`src/rtl/missile_fire_ctrl.sv`:
```
// Fire-control stage: debounces the fire key into fixed-length fire pulses, allows one missile
// in flight, enforces a post-flight cooldown and regenerates ammunition once per reload period.
module missile_fire_ctrl #(
  parameter int unsigned MAX_AMMO              = 9,
  parameter int unsigned COOLDOWN_FRAMES       = 15,
  parameter int unsigned RELOAD_FRAMES         = 60,
  parameter int unsigned FLIGHT_TIMEOUT_FRAMES = 60,
  parameter int unsigned FIRE_PULSE_CYCLES     = 2
) (
  input  logic       clk,
  input  logic       resetN,
  input  logic       startOfFrame,
  input  logic       fireKey,
  input  logic       missileDone,
  output logic       fire,
  output logic [3:0] ammo,
  output logic       ready
);

  localparam logic [3:0] AmmoMax       = 4'(MAX_AMMO);
  localparam logic [7:0] CooldownLoad  = 8'(COOLDOWN_FRAMES);
  localparam logic [7:0] ReloadLast    = 8'(RELOAD_FRAMES - 1);
  localparam logic [7:0] FlightTimeout = 8'(FLIGHT_TIMEOUT_FRAMES);
  localparam logic [3:0] PulseLast     = 4'(FIRE_PULSE_CYCLES - 1);

  typedef enum logic [1:0] {StReady, StFiring, StFlight, StCooldown} state_e;

  state_e     state_q, state_d;
  logic       fire_q, fire_d;
  logic [3:0] ammo_q, ammo_d;
  logic       key_q;
  logic [3:0] pulse_cnt_q, pulse_cnt_d;
  logic [7:0] flight_cnt_q, flight_cnt_d;
  logic [7:0] cd_cnt_q, cd_cnt_d;
  logic [7:0] reload_cnt_q, reload_cnt_d;
  logic       done_pending_q, done_pending_d;

  logic key_edge;
  logic shot;
  logic regen;

  assign key_edge = fireKey & ~key_q;

  always_comb begin
    state_d        = state_q;
    fire_d         = 1'b0;
    pulse_cnt_d    = pulse_cnt_q;
    flight_cnt_d   = flight_cnt_q;
    cd_cnt_d       = cd_cnt_q;
    done_pending_d = done_pending_q;
    shot           = 1'b0;
    unique case (state_q)
      StReady: begin
        // Edges while not ready fall through here and are simply lost.
        if (key_edge && (ammo_q != 4'd0)) begin
          shot        = 1'b1;
          state_d     = StFiring;
          pulse_cnt_d = PulseLast;
          fire_d      = 1'b1;
        end
      end
      StFiring: begin
        if (missileDone) done_pending_d = 1'b1;
        if (pulse_cnt_q == 4'd0) begin
          state_d      = StFlight;
          flight_cnt_d = 8'd0;
        end else begin
          pulse_cnt_d = pulse_cnt_q - 4'd1;
          fire_d      = 1'b1;
        end
      end
      StFlight: begin
        if (missileDone || done_pending_q || (flight_cnt_q == FlightTimeout)) begin
          state_d        = StCooldown;
          cd_cnt_d       = CooldownLoad;
          done_pending_d = 1'b0;
        end else if (startOfFrame && (flight_cnt_q != 8'hFF)) begin
          flight_cnt_d = flight_cnt_q + 8'd1;
        end
      end
      StCooldown: begin
        if (cd_cnt_q == 8'd0) begin
          state_d = StReady;
        end else if (startOfFrame) begin
          cd_cnt_d = cd_cnt_q - 8'd1;
        end
      end
      default: state_d = StReady;
    endcase
  end

  always_comb begin
    reload_cnt_d = reload_cnt_q;
    regen        = 1'b0;
    if (ammo_q >= AmmoMax) begin
      reload_cnt_d = 8'd0;
    end else if (startOfFrame) begin
      if (reload_cnt_q >= ReloadLast) begin
        regen        = 1'b1;
        reload_cnt_d = 8'd0;
      end else begin
        reload_cnt_d = reload_cnt_q + 8'd1;
      end
    end
  end

  // A shot needs ammo_q != 0 and a regen needs ammo_q < max, so neither path can overflow.
  always_comb begin
    ammo_d = ammo_q;
    unique case ({shot, regen})
      2'b10:   ammo_d = ammo_q - 4'd1;
      2'b01:   ammo_d = ammo_q + 4'd1;
      default: ammo_d = ammo_q;
    endcase
  end

  always_ff @(posedge clk or negedge resetN) begin
    if (!resetN) begin
      state_q        <= StReady;
      fire_q         <= 1'b0;
      ammo_q         <= AmmoMax;
      key_q          <= 1'b0;
      pulse_cnt_q    <= 4'd0;
      flight_cnt_q   <= 8'd0;
      cd_cnt_q       <= 8'd0;
      reload_cnt_q   <= 8'd0;
      done_pending_q <= 1'b0;
    end else begin
      state_q        <= state_d;
      fire_q         <= fire_d;
      ammo_q         <= ammo_d;
      key_q          <= fireKey;
      pulse_cnt_q    <= pulse_cnt_d;
      flight_cnt_q   <= flight_cnt_d;
      cd_cnt_q       <= cd_cnt_d;
      reload_cnt_q   <= reload_cnt_d;
      done_pending_q <= done_pending_d;
    end
  end

  assign fire  = fire_q;
  assign ammo  = ammo_q;
  assign ready = (state_q == StReady) && (ammo_q != 4'd0);

endmodule
```
`config.mk`:
```
export PLATFORM = ihp-sg13g2
export DESIGN_NAME = missile_fire_ctrl
export DESIGN_NICKNAME = d
export VERILOG_FILES = /design/src/rtl/missile_fire_ctrl.sv
export SDC_FILE = /design/constraint.sdc
export NUM_CORES = 1
export LEC_CHECK = 0
export BUFFER_PORTS_ARGS = -buffer_cell sg13g2_buf_2
export CAP_MARGIN = 20
export CORE_MARGIN = 25
export CORE_UTILIZATION = 40
export CTS_CLUSTER_SIZE = 8
export DETAILED_ROUTE_END_ITERATION = 16
export HOLD_SLACK_MARGIN = 0.05
export SLEW_MARGIN = 20
export SYNTH_ARGS = -nofsm -noshare
export SYNTH_HDL_FRONTEND = slang
export SYNTH_SLANG_ARGS = --single-unit
```
`constraint.sdc`:
```
create_clock -name clk -period 1.5 [get_ports clk]
set_input_delay 0.3 -clock clk [delete_from_list [all_inputs] [get_ports clk]]
set_output_delay 0.3 -clock clk [all_outputs]
set_load 0.01 [all_outputs]
```
==> metrics.md <==
| Metric | Value |
|---|---|
| Fin crit share | 87.9% |
| Num CTS Buffers | 9 |
| Worst clock skew | 0.00668 ns |
| Netlist cell types | 27 |
| Final Util | 45.7% |
| CP Class | reg2out |
| Final min period | 1.32 ns |
| Worst setup EP type | primary output |
| First-pass GRT wire length | 9.57 mm |
| Most common library cell in the layout ignoring fill and taps | o21ai_1 |
| Required @ worst endpoint | 1.20 ns |
| Fmax | 758 MHz |
| Warning count from the yosys run | 1 |
| Clock insertion delay at the later pin of the skew report | 0.23 ns |
| Final setup fails | 0 |
| Post_cts resized | 0 |
| Largest net degree at the start of global routing | 9 |
| Fin nets | 269 |
| Max Cap Violations | 0 |
| Final slew viol count | 0 |
| Chip Width | 144 microns |
| Final setup margin | 0.181 ns |
| Commonest cells after routing, fill and taps aside | o21ai_1, dfrbpq_1, nor2_1 |
| Die ar. | 0.0207 sq mm |
| Number of remaining DRC errors | 0 |
| CTS tree | built |
| R2R setup slack | 0.31 ns |
| DRT iter0 DRCs | 129 |
| CTS H-tree lvls | 3 |
| CP startpoint kind | register |
| ANT cells | 0 |
| Status | finished clean |
| DR pass1 iterations | 4 |
| Die Y-Extent | 144 microns |
| I/O Buffers | 10 |
| Placed wire-length estimate | 4.15 mm |
| Starting Density | 41.6% |
| Max clock buf depth | 2 |
| CP Cell Sequence | nand2b_1 > nor3_1 > nor3_1 > buf_2 |
| Cell area power density | 712 mW/mm^2 |
| Io pins | 11 |
| Slew headroom | 88.9% |
| Post-Syn Nets | 235 |
| Via count | 1658 |
| Max-fanout violation count | 0 |
| Post-route design area | 0.00386 sq mm |
| Vias in the first global route | 1701 |
| Worst hold path class | in2reg |
| Clock-pin slew on the worst setup and hold paths | 0.04 ns |
| Leak | 299 nW |
| Fin Setup TNS | 0 ns |
| Root Buffer | buf_4 |
| Worst path max stage delay | 0.25 ns |
| Row Count | 24 |
| Final Wtd Congestion | 0.442 |
| Detailed-route wire length per cell | 20.8 microns |
| Area grow syn2layout | 9.64% |
| Antenna viol nets, final | 0 |
| Most numerous cell on the critical path | nor3_1 |
| Slew at the pin closest to its max-slew limit | 0.278 ns |
| Arrival @ worst endpoint | 1.02 ns |
| Clock Sink Count | 35 |
| Gr ovfl total | 0 |
| Tapcells | 0 |
| Hold_buf cts | 0 |
| Predominant post-synthesis flop cell | dfrbpq_1 |
| Worst slack, placed | 0.186 ns |
| Min Hold Slack | 0.169 ns |
| Postcts setup bufs | 0 |
| Vias per cell | 6.21 |
| Initial antenna violation count | 0 |
| All-layer global routing usage | 4.17% |
| Core area | 0.00845 sq mm |
| FF+latch count, synth | 35 |
| CP max FO | 8 |
| Synth Instances | 230 |
| Area after DPL | 0.00370 sq mm |
| RSZ-0062 raised after global routing | no |
| Fillers | 522 |
| VDD IR max | 0.00423 V |
| Sequential area share after synthesis | 48.7% |
| Post-synthesis cell area | 0.00352 sq mm |
| Share of layout cells above drive strength 1 | 7.49% |
| Final WL | 5.54 mm |
| Synth Area per Inst | 15.3 sq um |
| Slowest CP cell | dfrbpq_1 |
| Final hold vios | 0 |
## flip-flops by register name (all words and copies together) (netlist names)
signal          count
ammo                4
cd_cnt_q            8
done_pending_q      1
fire                1
flight_cnt_q        8
key_q               1
pulse_cnt_q         4
reload_cnt_q        6
state_q             2
## cell type report
cell class	count	area (sq um)	area share [%]
clock inverter	5	27.2	0.706
clock buffer	9	131	3.39
inverter	14	76.2	1.98
timing repair buffer	26	207	5.36
sequential	35	1710	44.4
multi-input combinational	178	1700	44.1
## through the flow
stage	cells	power, mW
after floorplan	230	2.13
after global placement	253	2.31
after detailed placement	253	2.31
after CTS	267	2.78
after global routing	267	2.93
final	267	2.75
## cells by family (layout without fill, tap and decap cells)
logic type / after synthesis / count (layout) / share of synthesized area, %
and+or+nand+nor: 103 / 103 / 26.3
AOI/OAI and AO/OA: 66 / 66 / 18.2
DFF: 35 / 35 / 48.7
buffers and inverters: 17 / 54 / 2.89
xor gates and xnor gates: 7 / 7 / 2.89
muxes: 2 / 2 / 1.03
## Yosys cell counts (7+ instances only)
| master | number | area, sq um |
|---|---|---|
| a21o_1 | 10 | 127 |
| a21oi_1 | 18 | 163 |
| and2_1 | 7 | 63.5 |
| dfrbpq_1 | 35 | 1710 |
| inv_1 | 14 | 76.2 |
| nand2_1 | 15 | 109 |
| nand2b_1 | 8 | 72.6 |
| nand3_1 | 12 | 109 |
| nor2_1 | 20 | 145 |
| nor3_1 | 17 | 154 |
| o21ai_1 | 36 | 327 |
## layer usage
metal	up-vias	GRT usage [%]	share of wire, %	wire (microns)
Metal3	32	6.56	45	2470
Metal4	0	0	2.5	138
Metal2	716	10.6	53	2930
Metal1	910	-	-	-
Metal5	-	0	0	0
## final timing paths
kind | startpoint | endpoint | cells after the start
worst max-delay path | ammo[1] | ready | 4
worst min-delay path | fireKey | key_q | 1
worst max register to register | flight_cnt_q[0] | flight_cnt_q[2] | 5
worst min register to register | cd_cnt_q[7] | cd_cnt_q[7] | 2
max in group asynchronous | resetN | cd_cnt_q[2] | 2
min in group asynchronous | resetN | flight_cnt_q[0] | 1
## power breakdown
part           switching (mW)  internal (mW)  total (mW)
combinational           0.340          0.271       0.611
clock                   0.220          0.229       0.450
sequential              0.152           1.54        1.69
## critical path: cells and delay by family (launching register included)
| family | cells | cell delay (ns) |
|---|---|---|
| flip-flops | 1 | 0.25 |
| AND/OR/NAND/NOR | 3 | 0.45 |
| buffers and inverters | 1 | 0.10 |
Note: power is estimated with default switching activity, not from simulation.
